$ cat src/rtl/ercm8_v2_5_mult.sv
// ercm8_v2_5_mult: configurable approximate 8x8 unsigned multiplier (ERCM V2.5).
// Two register stages: operands/mask are captured first, then the product.
// For every low-order column c (0..6) with mask[c]=1, the partial-product bits
// of that column are replaced by their OR before summation. The OR term sits
// alone in its column, so it never generates a carry, while carries arriving
// from lower exact columns are still added exactly. Columns 7..14 are always
// exact. The mask is a runtime input, so one netlist covers every mask value.
module ercm8_v2_5_mult (
    input  logic        clk,
    input  logic        rst_n,
    input  logic [7:0]  dat_in_a,
    input  logic [7:0]  dat_in_b,
    input  logic [6:0]  mask,
    output logic [15:0] dat_o
);

    logic [7:0]  a_q;
    logic [7:0]  b_q;
    logic [6:0]  mask_q;

    logic [7:0]  pp [8];     // pp[i][j] = a[i] & b[j], column i+j
    logic [6:0]  col_or;     // OR of every bit in column c, c = 0..6
    logic [15:0] row [8];    // row i = pp[i] shifted to weight 2^i, after masking
    logic [15:0] prod;

    // Stage 1: capture operands and mask every cycle
    // NOTE: registers use non-blocking assignments so every flop samples the pre-edge values.
    always_ff @(posedge clk or negedge rst_n) begin
        if (!rst_n) begin
            a_q    <= '0;
            b_q    <= '0;
            mask_q <= '0;
        end else begin
            a_q    <= dat_in_a;
            b_q    <= dat_in_b;
            mask_q <= mask;
        end
    end

    // Partial products and the OR of each maskable column
    // NOTE: every combinational output gets a default before the loops, so no latch is inferred.
    always_comb begin
        col_or = '0;
        for (int i = 0; i < 8; i++) begin
            pp[i] = b_q & {8{a_q[i]}};
        end
        for (int c = 0; c < 7; c++) begin
            for (int i = 0; i <= c; i++) begin
                col_or[c] = col_or[c] | pp[i][3'(c - i)];
            end
        end
    end

    // Align rows; an approximate column keeps only its OR term, placed in row 0
    always_comb begin
        for (int i = 0; i < 8; i++) begin
            row[i] = 16'(pp[i]) << i;
        end
        for (int c = 0; c < 7; c++) begin
            if (mask_q[c]) begin
                for (int i = 0; i <= c; i++) begin
                    row[i][4'(c)] = (i == 0) ? col_or[c] : 1'b0;
                end
            end
        end
    end

    // Reduce the rows; synthesis maps this sum onto a compressor tree plus final adder
    always_comb begin
        prod = '0;
        for (int i = 0; i < 8; i++) begin
            prod = prod + row[i];
        end
    end

    // Stage 2: register the product
    always_ff @(posedge clk or negedge rst_n) begin
        if (!rst_n) begin
            dat_o <= '0;
        end else begin
            dat_o <= prod;
        end
    end

endmodule

$ cat config.mk
export PLATFORM = asap7
export DESIGN_NAME = ercm8_v2_5_mult
export DESIGN_NICKNAME = d
export VERILOG_FILES = /design/src/rtl/ercm8_v2_5_mult.sv
export SDC_FILE = /design/constraint.sdc
export NUM_CORES = 1
export LEC_CHECK = 0
export BUFFER_PORTS_ARGS = -buffer_cell BUFx2_ASAP7_75t_R
export CAP_MARGIN = 20
export CORE_ASPECT_RATIO = 0.75
export CORE_MARGIN = 1
export CORE_UTILIZATION = 45
export CORNER = BC
export CTS_CLUSTER_SIZE = 16
export DETAILED_ROUTE_END_ITERATION = 10
export PLACE_DENSITY = 0.66
export SLEW_MARGIN = 20
export SYNTH_ARGS = -nofsm -noshare
export SYNTH_HDL_FRONTEND = slang
export SYNTH_SLANG_ARGS = --single-unit
$ cat constraint.sdc
# times in ps, capacitances in fF
create_clock -name clk -period 676 [get_ports clk]
set_input_delay 135.2 -clock clk [delete_from_list [all_inputs] [get_ports clk]]
set_output_delay 135.2 -clock clk [all_outputs]
set_load 0.5 [all_outputs]
==> results of run 1 <==
-- area by class of cell --
class                      count  area [sq um]  share of cell area (%)
timing repair buffer          39          2.84                    5.50
tie                           38          1.66                    3.22
clock buffer                   5         0.510                   0.988
clock inverter                 3         0.248                   0.480
tap                           64          1.87                    3.61
sequential                    38          14.4                    27.9
inverter                      82          3.59                    6.94
multi-input combinational    208          26.5                    51.4
-- power by group through the flow --
stage	sequential [mW]	combinational [mW]	clock, mW
2_1_floorplan	0.105	0.219	0
3_3_place_gp	0.110	0.241	0
3_5_place_dp	0.111	0.243	0
4_1_cts	0.108	0.244	0.0557
5_1_grt	0.109	0.254	0.0582
6_report	0.108	0.242	0.0540
-- worst min-delay path by stage --
stage          slack, ps                start  cells after the start                 end
6_report              54  mask_q[1]$_DFF_PN0_                      2  dat_o[1]$_DFF_PN0_
5_1_grt               56  mask_q[1]$_DFF_PN0_                      2  dat_o[1]$_DFF_PN0_
4_1_cts               54  mask_q[1]$_DFF_PN0_                      2  dat_o[1]$_DFF_PN0_
3_5_place_dp          54  mask_q[1]$_DFF_PN0_                      2  dat_o[1]$_DFF_PN0_
3_3_place_gp          54  mask_q[1]$_DFF_PN0_                      2  dat_o[1]$_DFF_PN0_
2_1_floorplan         51     a_q[0]$_DFF_PN0_                      2  dat_o[0]$_DFF_PN0_
-- cell families after synthesis --
logic type      synth area share [%]
simple gates                    19.2
fa+ha+maj                       18.0
buf+inv                         10.7
other cells                   0.0953
flops                           31.4
xor+xnor                        12.6
compound gates                  8.01
-- worst register-to-register path: cells and delay by family, from the launching register on --
family / cells / stage delay [ps]
adders and majority gates: 8 / 232
DFF: 1 / 68
buffers and inverters: 4 / 66
and+or+nand+nor: 3 / 62
AOI/OAI and AO/OA: 3 / 56
xor gates and xnor gates: 2 / 56
-- registers in the layout (all words and copies together), names as in the netlist --
| signal | count |
|---|---|
| b_q | 8 |
| a_q | 8 |
| dat_o | 16 |
| mask_q | 6 |
-- cells in the mapped netlist, drive strengths merged --
master / n / area, sq um
OR3: 5 / 0.437
NOR2: 46 / 4.08
OAI21: 2 / 0.233
OR2: 14 / 1.31
OR4: 1 / 0.102
FA: 34 / 6.94
INV: 82 / 3.59
OA21: 9 / 0.919
OR5: 1 / 0.117
OA22: 4 / 0.583
AO32: 2 / 0.233
DFFASRHQN: 38 / 14.4
XNOR2: 26 / 4.20
AO21: 5 / 0.452
AND2: 6 / 0.525
AND3: 19 / 1.66
NAND2: 4 / 0.408
OA211: 4 / 0.467
NAND3: 1 / 0.160
XOR2: 10 / 1.60
AO22: 2 / 0.262
AO211: 1 / 0.233
OA33: 2 / 0.292
TIEHI: 1 / 0.0437
BUF: 15 / 1.31
MAJ: 10 / 1.31
-- routing by layer --
metal,global-route usage (%),wire [um],up-vias
M1,-,-,1053
M2,15.2,265,1534
M3,12.0,321,142
M4,2.66,72,24
M5,1.47,18,0
M6,0,0,0
M7,0,0,-
==> impl_summary.txt, run 1 <==
----------------------------------------------------
[Outcome]
  Result of the run ... finished, final reports clean

[CTS]
  Clock Sink Count ... 38
  Clock-pin slew on the worst setup and hold paths ... 20 ps
  Cts-stage hold buffer count ... 0
  Root buffer cell ... BUFx4
  Clock tree from TritonCTS ... built
  Setup Buffers After CTS ... 0
  Post-cts resize count ... 0
  Max Buffers Root-to-Sink ... 2
  H-tree levels ... 2
  Clock buffers created by TritonCTS ... 5
  Later-pin clock latency in the skew report ... 43 ps

[Cells and area]
  P&R area growth vs syn ... 12.6%
  Proportion of layout cells with a drive suffix above 1 ... 32.4%
  Nets@finish ... 471
  Most frequent cells in the layout ... 82 x INVx1, 45 x NOR2x1, 39 x BUFx2, 38 x DFFASRHQNx1, 38 x TIEHIx1
  Most common cell after layout, fill and taps aside ... INVx1
  Final std cells w/o fill ... 477
  Fillers ... 594
  Diodes inserted ... 0
  Share of the core filled with cells ... 51.5%
  Final instance area ... 51.7 sq um

[Detailed routing]
  Routed wire length ... 677 um
  Antenna viol nets, final ... 0
  Vias per Instance ... 5.77
  Via count of the routed design ... 2753
  DRC violations left ... 0
  Detailed-routing iteration count for the pre-antenna-repair pass ... 4
  First DRT Iteration DRCs ... 66
  Average wire per standard cell ... 1.42 um

[Floorplan]
  Num rows ... 32
  DIE AREA ... 147 sq um
  Starting utilization of the core area ... 45.7%
  Die span in x ... 13.7 um
  Core Box Area ... 100 sq um
  Die outline height ... 10.7 um
  Ports placed on the boundary ... 41

[STA]
  Final number of setup-violating endpoints ... 0
  Minimum hold slack ... 54.1 ps
  Headroom to the max-slew limit ... 59.3%
  Worst clock skew ... 2.50 ps
  Setup_tns ... 0 ps
  Number of max-slew violations in the final report ... 0
  Shortest clock period the worst path allows after layout ... 551 ps
  Actual slew at the worst max-slew pin ... 130 ps
  Post-route clock period utilization ... 81.5%
  Worst path setup slack after routing ... 125 ps
  Unrepaired setup endpoints after global routing ... false
  Number of endpoints with negative hold slack in the final report ... 0
  Max frequency ... 1.82 GHz

[Critical path]
  Buffers and inverters on the worst path ... 4
  Crit start category ... register
  Worst Setup Path Type ... reg2reg
  Cell type group with the largest total delay on the critical path ... adder cells
  Launch point of the worst path ... b_q[0]$_DFF_PN0_
  Worst endpoint required time ... 709 ps
  Slack of the worst reg-to-reg path ... 125 ps
  CP max FO ... 6
  End point of the critical path ... dat_o[14]$_DFF_PN0_
  Cell count along the critical path ... 20
  Worst endpoint data arrival time ... 584 ps
  Cells traversed along the worst timing path ... INVx1 > AND3x1 > FAx1 > INVx1 > FAx1 > INVx1 > FAx1 > XNOR2x2 > OR2x2 > OR2x2 > INVx1 > FAx1 > MAJx2 > MAJx2 > OA21x2 > OA21x2 > OA22x2 > MAJx2 > MAJx2 > XOR2x2
  Cell count of the worst reg-to-reg path ... 20
  Worst path slowest cell ... DFFASRHQNx1
  Worst reg2reg endpoint ... dat_o[14]$_DFF_PN0_
  Startpoint of the worst-slack reg-to-reg timing path ... b_q[0]$_DFF_PN0_
  Critical Path Max Stage Delay ... 68 ps
  Setup crit end kind ... register

[GRT]
  Via count of the first global-routing pass ... 2670
  Remaining Overflow, GRT ... 0
  Maximum number of pins on one net before global-route repair ... 39
  Aggregate global-route resource usage ... 6.37%
  Global-route wire length before repair ... 1.19 mm

[Logic synthesis]
  Synth Area per Inst ... 0.133 sq um
  Synth unique cells ... 34
  Proportion of synthesized chip area in sequential cells ... 31.4%
  Number of instances in the synthesized netlist ... 344
  Total of warnings raised by yosys ... 1
  Post-synthesis instance area ... 45.9 sq um
  Flip-flop and latch count after synthesis ... 38

[Placed design]
  Minimum setup slack after placement ... 125 ps
  Area after detailed placement ... 50.9 sq um
  Global placer's final weighted congestion ... 0.521
  Number of instances in the placed design ... 469
  # port buffers ... 39
  Final HPWL DP ... 558 um

[Hold path]
  Class of the tightest hold or removal check ... reg2reg

[Power]
  Power dissipated by switching net loads ... 0.149 mW
  Maximum VDD drop ... 1.70 mV
  Switching part of the total ... 36.9%
  Power Dens Cells ... 7820 mW/mm^2
  Static leakage ... 29.5 nW
  Clock network power share ... 13.4%
  Cell internal power dissipation ... 0.255 mW
  Design Power ... 0.404 mW
  Combinational power share ... 59.8%
  Sequential Power Share ... 26.8%

[Run]
  Number of violations of the max-capacitance limit ... 0

----------------------------------------------------
Power figures use the tool's default switching activity.
==> run 2: changes to the inputs <==
--- a/config.mk
+++ b/config.mk
@@ -13,7 +13,7 @@
 export CORNER = BC
 export CTS_CLUSTER_SIZE = 16
 export DETAILED_ROUTE_END_ITERATION = 10
-export PLACE_DENSITY = 0.66
+export PLACE_DENSITY = 0.68
 export SLEW_MARGIN = 20
 export SYNTH_ARGS = -nofsm -noshare
 export SYNTH_HDL_FRONTEND = slang
==> constraint.sdc (replaced) <==
# times in ps, capacitances in fF
create_clock -name clk -period 480 [get_ports clk]
set_input_delay 96 -clock clk [delete_from_list [all_inputs] [get_ports clk]]
set_output_delay 96 -clock clk [all_outputs]
set_load 0.5 [all_outputs]
==> run 2 against run 1 <==
Effect of this change:
- the flow now finishes with violations (setup timing)
- final area grew 8.3%
- sequential power up 35%
- global-route usage increased by 0.24 points
- highest routed layer unchanged
==> impl_summary.txt, run 2 (same netlist as run 1, synthesis figures left out) <==
----------------------------------------------------
[Outcome]
  Result of the run ... finished, violations left
  Violated checks ... setup timing

[Power]
  Clock network power share ... 14.8%
  Switching part of the total ... 34.2%
  Maximum VDD drop ... 3.62 mV
  Static leakage ... 33.4 nW
  Combinational power share ... 62.1%
  Power dissipated by switching net loads ... 0.217 mW
  Power Dens Cells ... 11300 mW/mm^2
  Cell internal power dissipation ... 0.417 mW
  Sequential Power Share ... 23.1%

[Run]
  Number of violations of the max-capacitance limit ... 0

[Critical path]
  Worst endpoint data arrival time ... 525 ps
  Worst reg2reg endpoint ... dat_o[14]$_DFF_PN0_
  Cells traversed along the worst timing path ... INVx1 > BUFx3 > AND3x4 > FAx1 > INVx1 > FAx1 > INVx1 > FAx1 > XNOR2x2 > OR2x2 > OR2x2 > INVx2 > FAx1 > MAJx2 > MAJx2 > OA21x2 > OA21x2 > OA22x2 > MAJx2 > MAJx2 > XOR2x2
  Worst path slowest cell ... DFFASRHQNx1
  Slack of the worst reg-to-reg path ... -15 ps
  Worst Setup Path Type ... reg2reg
  Cell count of the worst reg-to-reg path ... 21
  Startpoint of the worst-slack reg-to-reg timing path ... a_q[4]$_DFF_PN0_
  Critical Path Max Stage Delay ... 51 ps
  CP max FO ... 3
  Worst endpoint required time ... 510 ps
  Setup crit end kind ... register
  Crit start category ... register

[STA]
  Worst path setup slack after routing ... -15.0 ps
  Unrepaired setup endpoints after global routing ... true
  Actual slew at the worst max-slew pin ... 131 ps
  Shortest clock period the worst path allows after layout ... 495 ps
  Headroom to the max-slew limit ... 59.1%
  Worst clock skew ... 2.11 ps
  Max frequency ... 2.02 GHz
  Number of max-slew violations in the final report ... 0
  Post-route clock period utilization ... 103%
  Number of endpoints with negative hold slack in the final report ... 0
  Final number of setup-violating endpoints ... 1

[Cells and area]
  Final instance area ... 56.0 sq um
  Diodes inserted ... 0
  Area taken by flip-flops and latches ... 14.4 sq um
  Most frequent cells in the layout ... 80 x INVx1, 45 x NOR2x1, 43 x BUFx3, 39 x BUFx2
  Most flop-heavy register ... dat_o
  Most common cell after layout, fill and taps aside ... INVx1
  Fillers ... 525
  Multi-input combinational cell area ... 26.7 sq um
  Regs by FF count ... dat_o (16), a_q (8), b_q (8)
  Nets@finish ... 515
  Flip-flop count of the largest register, all copies and words added ... 16
  Proportion of layout cells with a drive suffix above 1 ... 39.6%
  P&R area growth vs syn ... 22.0%

[Detailed routing]
  Vias per Instance ... 5.63
  DRC violations left ... 0
  M3 routed WL ... 353 um
  First DRT Iteration DRCs ... 67
  Total length of routed M4 wires ... 77 um
  Average wire per standard cell ... 1.37 um
  Detailed-routing iteration count for the pre-antenna-repair pass ... 4
  WL M2 ... 263 um
  Antenna viol nets, final ... 0
  Via count of the routed design ... 2934
  Routed wire length ... 716 um

[CTS]
  Clock buffers created by TritonCTS ... 5
  Root buffer cell ... BUFx4
  Max Buffers Root-to-Sink ... 2
  Later-pin clock latency in the skew report ... 42 ps
  Clock Sink Count ... 38
  Clock tree from TritonCTS ... built
  H-tree levels ... 2
  Clock-pin slew on the worst setup and hold paths ... 19 ps

[GRT]
  Via count of the first global-routing pass ... 2853
  Global-route wire length before repair ... 1.25 mm
  Remaining Overflow, GRT ... 0
  Maximum number of pins on one net before global-route repair ... 39
  Aggregate global-route resource usage ... 6.61%

[Hold path]
  Hold Path Sink ... b_q[6]$_DFF_PN0_
  Class of the tightest hold or removal check ... in2reg
  Hold path startpoint ... dat_in_b[6]
  Min-Delay Path Depth ... 1

[Placed design]
  # port buffers ... 39
  Final HPWL DP ... 601 um
  Global placer's final weighted congestion ... 0.526
  Minimum setup slack after placement ... -20.0 ps
  Area after detailed placement ... 54.4 sq um

[Floorplan]
  Num rows ... 32
  Starting utilization of the core area ... 45.7%
  DIE AREA ... 147 sq um
  Core Box Area ... 100 sq um
  Die span in x ... 13.7 um
  Die outline height ... 10.7 um
  Ports placed on the boundary ... 41

----------------------------------------------------
==> run 2: metal layers <==
layer / vias to the layer above / GRT usage (%) / part of all wire, %
M1: 1143 / - / -
M2: 1613 / 15.1 / 37
M3: 153 / 13.2 / 49
M4: 25 / 2.55 / 11
M5: 0 / 1.56 / 2.9
M6: 0 / 0 / 0
M7: - / 0 / 0
==> run 2: worst max path at each step <==
stage	from	endpoint	slack (ps)
floorplan	b_q[1]$_DFF_PN0_	dat_o[14]$_DFF_PN0_	-28
global placement	b_q[3]$_DFF_PN0_	dat_o[14]$_DFF_PN0_	-12
detailed placement	a_q[4]$_DFF_PN0_	dat_o[14]$_DFF_PN0_	-20
CTS	a_q[4]$_DFF_PN0_	dat_o[14]$_DFF_PN0_	-14
global route	a_q[4]$_DFF_PN0_	dat_o[14]$_DFF_PN0_	-30
finish	a_q[4]$_DFF_PN0_	dat_o[14]$_DFF_PN0_	-15
==> run 2: layout make-up <==
| cell class | instances | area share [%] |
|---|---|---|
| Clock buffer | 7 | 1.64 |
| Multi-Input combinational cell | 208 | 47.6 |
| Timing Repair Buffer | 83 | 12.1 |
| Tap cell | 64 | 3.34 |
| Inverter | 82 | 6.46 |
| Clock inverter | 1 | 0.156 |
| Sequential cell | 38 | 25.7 |
| Tie cell | 38 | 2.97 |
==> run 2: metrics by stage <==
stage	hold WS, ps	util [%]	std cells	total power [mW]	setup TNS (ps)
finish	50.0	55.8	521	0.634	-15.0
floorplan	51.2	-	381	0.456	-27.6
global placement	53.2	54.2	508	0.533	-12.2
detailed placement	53.2	54.2	508	0.537	-20.0
CTS	48.9	55.7	520	0.636	-13.5
global route	47.7	55.8	521	0.659	-29.9
==> run 2: worst max-delay path, delay by kind of cell (launching register included) <==
family / cells / cell delay (ps)
AO/OA/AOI/OAI: 3 / 54
XOR/XNOR: 2 / 54
buffers and inverters: 5 / 68
AND/OR/NAND/NOR: 3 / 57
flip-flops: 1 / 51
adder cells (fa/ha/maj): 8 / 196
==> run 2: repair_timing <==
item	in CTS	in global routing
resized for setup	1	0
cloned	0	0
setup buffers	4	1
setup endpoints to repair	1	2
hold buffers	0	0
pin swaps	8	1
==> run 2: power groups by stage <==
stage | Sequential, mW | Combinational (mW) | Clock [mW]
2_1_floorplan | 0.147 | 0.309 | 0
3_3_place_gp | 0.149 | 0.384 | 0
3_5_place_dp | 0.149 | 0.388 | 0
4_1_cts | 0.146 | 0.394 | 0.0955
5_1_grt | 0.147 | 0.412 | 0.0998
6_report | 0.146 | 0.394 | 0.0937
==> run 3: changes to the inputs <==
--- a/config.mk
+++ b/config.mk
@@ -7,13 +7,15 @@
 export LEC_CHECK = 0
 export BUFFER_PORTS_ARGS = -buffer_cell BUFx2_ASAP7_75t_R
 export CAP_MARGIN = 20
+export CELL_PAD_IN_SITES_DETAIL_PLACEMENT = 0
+export CELL_PAD_IN_SITES_GLOBAL_PLACEMENT = 1
 export CORE_ASPECT_RATIO = 0.75
 export CORE_MARGIN = 1
-export CORE_UTILIZATION = 45
+export CORE_UTILIZATION = 43
 export CORNER = BC
 export CTS_CLUSTER_SIZE = 16
 export DETAILED_ROUTE_END_ITERATION = 10
-export PLACE_DENSITY = 0.68
+export PLACE_DENSITY_LB_ADDON = 0.1
 export SLEW_MARGIN = 20
 export SYNTH_ARGS = -nofsm -noshare
 export SYNTH_HDL_FRONTEND = slang
==> run 3 against run 2 <==
Effect of this change:
- the flow still finishes with violations (setup timing)
- utilization decreased by 1.3 points
- via count decreased by 1.5%
- count of clock-buffer cells in the layout decreased by 2
- register-to-register slack improved by 6 ps
- sequential share of layout area unchanged
- final cell count increased by 0.77%
- first-iteration DRC count decreased by 15%
- setup slack improved by 6.1 ps
- combinational power about the same
- critical path depth decreased by 2
- maximum frequency increased by 1.3%
- final area unchanged
- critical path type unchanged
==> impl_summary.txt, run 3 (same netlist as run 1, synthesis figures left out) <==
----------------------------------------------------
[Detailed routing]
  Antenna viol nets, final ... 0
  Detailed-routing iteration count for the pre-antenna-repair pass ... 4
  M3 routed WL ... 341 um
  DRC violations left ... 0
  Vias per Instance ... 5.50
  Via count of the routed design ... 2890
  First DRT Iteration DRCs ... 57
  Average wire per standard cell ... 1.39 um
  Total length of routed M4 wires ... 65 um
  Routed wire length ... 731 um
  WL M2 ... 313 um

[GRT]
  Via count of the first global-routing pass ... 2915
  Global-route wire length before repair ... 1.30 mm
  Maximum number of pins on one net before global-route repair ... 39
  Remaining Overflow, GRT ... 0
  Aggregate global-route resource usage ... 6.48%

[Power]
  Sequential Power Share ... 23.8%
  Combinational power share ... 64.2%
  Cell internal power dissipation ... 0.396 mW
  Power dissipated by switching net loads ... 0.218 mW
  Power Dens Cells ... 11000 mW/mm^2
  Switching part of the total ... 35.5%
  Design Power ... 0.614 mW
  Maximum VDD drop ... 2.70 mV
  Static leakage ... 33.2 nW
  Clock network power share ... 12.0%

[CTS]
  H-tree levels ... 2
  Root buffer cell ... BUFx4
  Clock Sink Count ... 38
  Clock-pin slew on the worst setup and hold paths ... 21 ps
  Max Buffers Root-to-Sink ... 2
  Clock tree from TritonCTS ... built
  Later-pin clock latency in the skew report ... 43 ps
  Cts-stage hold buffer count ... 0
  Clock buffers created by TritonCTS ... 5

[STA]
  Post-route clock period utilization ... 102%
  Actual slew at the worst max-slew pin ... 124 ps
  Headroom to the max-slew limit ... 61.3%
  Shortest clock period the worst path allows after layout ... 489 ps
  Worst clock skew ... 3.04 ps
  Number of max-slew violations in the final report ... 0
  Worst path setup slack after routing ... -8.93 ps
  Number of endpoints with negative hold slack in the final report ... 0
  Minimum hold slack ... 48.8 ps
  Max frequency ... 2.05 GHz
  Unrepaired setup endpoints after global routing ... true
  Final number of setup-violating endpoints ... 1

[Floorplan]
  Num rows ... 32
  Ports placed on the boundary ... 41
  Starting utilization of the core area ... 44.7%
  DIE AREA ... 152 sq um
  Die outline height ... 10.9 um
  Die span in x ... 13.9 um
  Core Box Area ... 103 sq um

[Critical path]
  Launch point of the worst path ... b_q[3]$_DFF_PN0_
  Worst endpoint required time ... 511 ps
  End point of the critical path ... dat_o[14]$_DFF_PN0_
  Worst Setup Path Type ... reg2reg
  Cell count of the worst reg-to-reg path ... 19
  Setup crit end kind ... register
  Slack of the worst reg-to-reg path ... -9 ps
  Worst reg2reg endpoint ... dat_o[14]$_DFF_PN0_
  Worst endpoint data arrival time ... 520 ps
  Crit start category ... register
  CP max FO ... 6
  Startpoint of the worst-slack reg-to-reg timing path ... b_q[3]$_DFF_PN0_

[Cells and area]
  P&R area growth vs syn ... 22.0%
  Most common cell after layout, fill and taps aside ... INVx1
  Proportion of layout cells with a drive suffix above 1 ... 40.1%
  Most frequent cells in the layout ... 79 x INVx1, 47 x BUFx3, 45 x NOR2x1, 39 x BUFx2
  Most flop-heavy register ... dat_o
  Fillers ... 561
  Regs by FF count ... dat_o (16), a_q (8), b_q (8)
  Diodes inserted ... 0
  Flip-flop count of the largest register, all copies and words added ... 16
  Nets@finish ... 519

[Hold path]
  Min-Delay Path Depth ... 1
  Class of the tightest hold or removal check ... in2reg

[Outcome]
  Violated checks ... setup timing
  Result of the run ... finished, violations left

[Run]
  Number of violations of the max-capacitance limit ... 0

[Placed design]
  Minimum setup slack after placement ... -16.6 ps
  # port buffers ... 39
  Final HPWL DP ... 635 um
  Global placer's final weighted congestion ... 0.528

----------------------------------------------------
==> run 3: cell types whose count changed in the layout (fill, tap and decap cells not counted), sizes merged <==
| cell | delta |
|---|---|
| INV | +2 |
| BUF | +2 |
==> run 3: timing repair <==
| item | CTS | global route |
|---|---|---|
| gates resized for setup | 1 | 0 |
| setup buffers | 2 | 1 |
| pin swaps | 8 | 0 |
| setup endpoints to repair | 1 | 2 |
==> run 3: worst max-delay path, stage by stage (launching register included) <==
cell and delay, ps:
DFFASRHQNx1 49, BUFx3 22, NOR2x1 14, FAx1 37, INVx1 14, FAx1 34
INVx1 13, FAx1 29, INVx1 13, FAx1 44, INVx1 18, FAx1 23
MAJx2 25, MAJx2 23, OA21x2 18, OA21x2 16, OA22x2 19, MAJx2 20
MAJx2 20, XOR2x2 24
==> run 3: worst min path at each step <==
stage / startpoint / endpoint / slack (ps)
floorplan: a_q[0]$_DFF_PN0_ / dat_o[0]$_DFF_PN0_ / 51
global placement: mask_q[1]$_DFF_PN0_ / dat_o[1]$_DFF_PN0_ / 55
detailed placement: mask_q[1]$_DFF_PN0_ / dat_o[1]$_DFF_PN0_ / 55
CTS: mask[6] / mask_q[6]$_DFF_PN0_ / 48
global route: mask[6] / mask_q[6]$_DFF_PN0_ / 47
finish: dat_in_b[2] / b_q[2]$_DFF_PN0_ / 49
==> run 3: layout make-up <==
class                      count  area [sq um]  share of cell area [%]
tie                           38          1.66                    2.97
clock buffer                   5         0.510                   0.912
multi-input combinational    208          26.5                    47.4
timing repair buffer          87          7.10                    12.7
inverter                      82          3.63                    6.49
tap                           64          1.87                    3.34
clock inverter                 3         0.248                   0.443
sequential                    38          14.4                    25.7
==> run 3: metal layers <==
metal,part of all wire [%],global-route usage [%]
M2,43,15.8
M3,47,12.2
M4,8.9,2.58
M5,1.6,1.23
M6,0,0
M7,0,0
==> run 3: power by group through the flow <==
stage	Combinational [mW]	Sequential [mW]	Clock, mW
3_3_place_gp	0.392	0.149	0
5_1_grt	0.415	0.147	0.0805
3_5_place_dp	0.395	0.149	0
2_1_floorplan	0.309	0.147	0
6_report	0.394	0.146	0.0739
4_1_cts	0.397	0.146	0.0772
==> run 3: stage by stage <==
stage                     TNS [ps]  instance area [sq um]  cells  utilization (%)
after floorplan              -27.6                   47.6    381                -
after global placement       -12.5                   54.9    514             53.5
after detailed placement     -16.6                   54.9    514             53.5
after CTS                    -9.07                   55.9    524             54.4
after global routing         -27.7                   56.0    525             54.5
final                        -8.93                   56.0    525             54.5
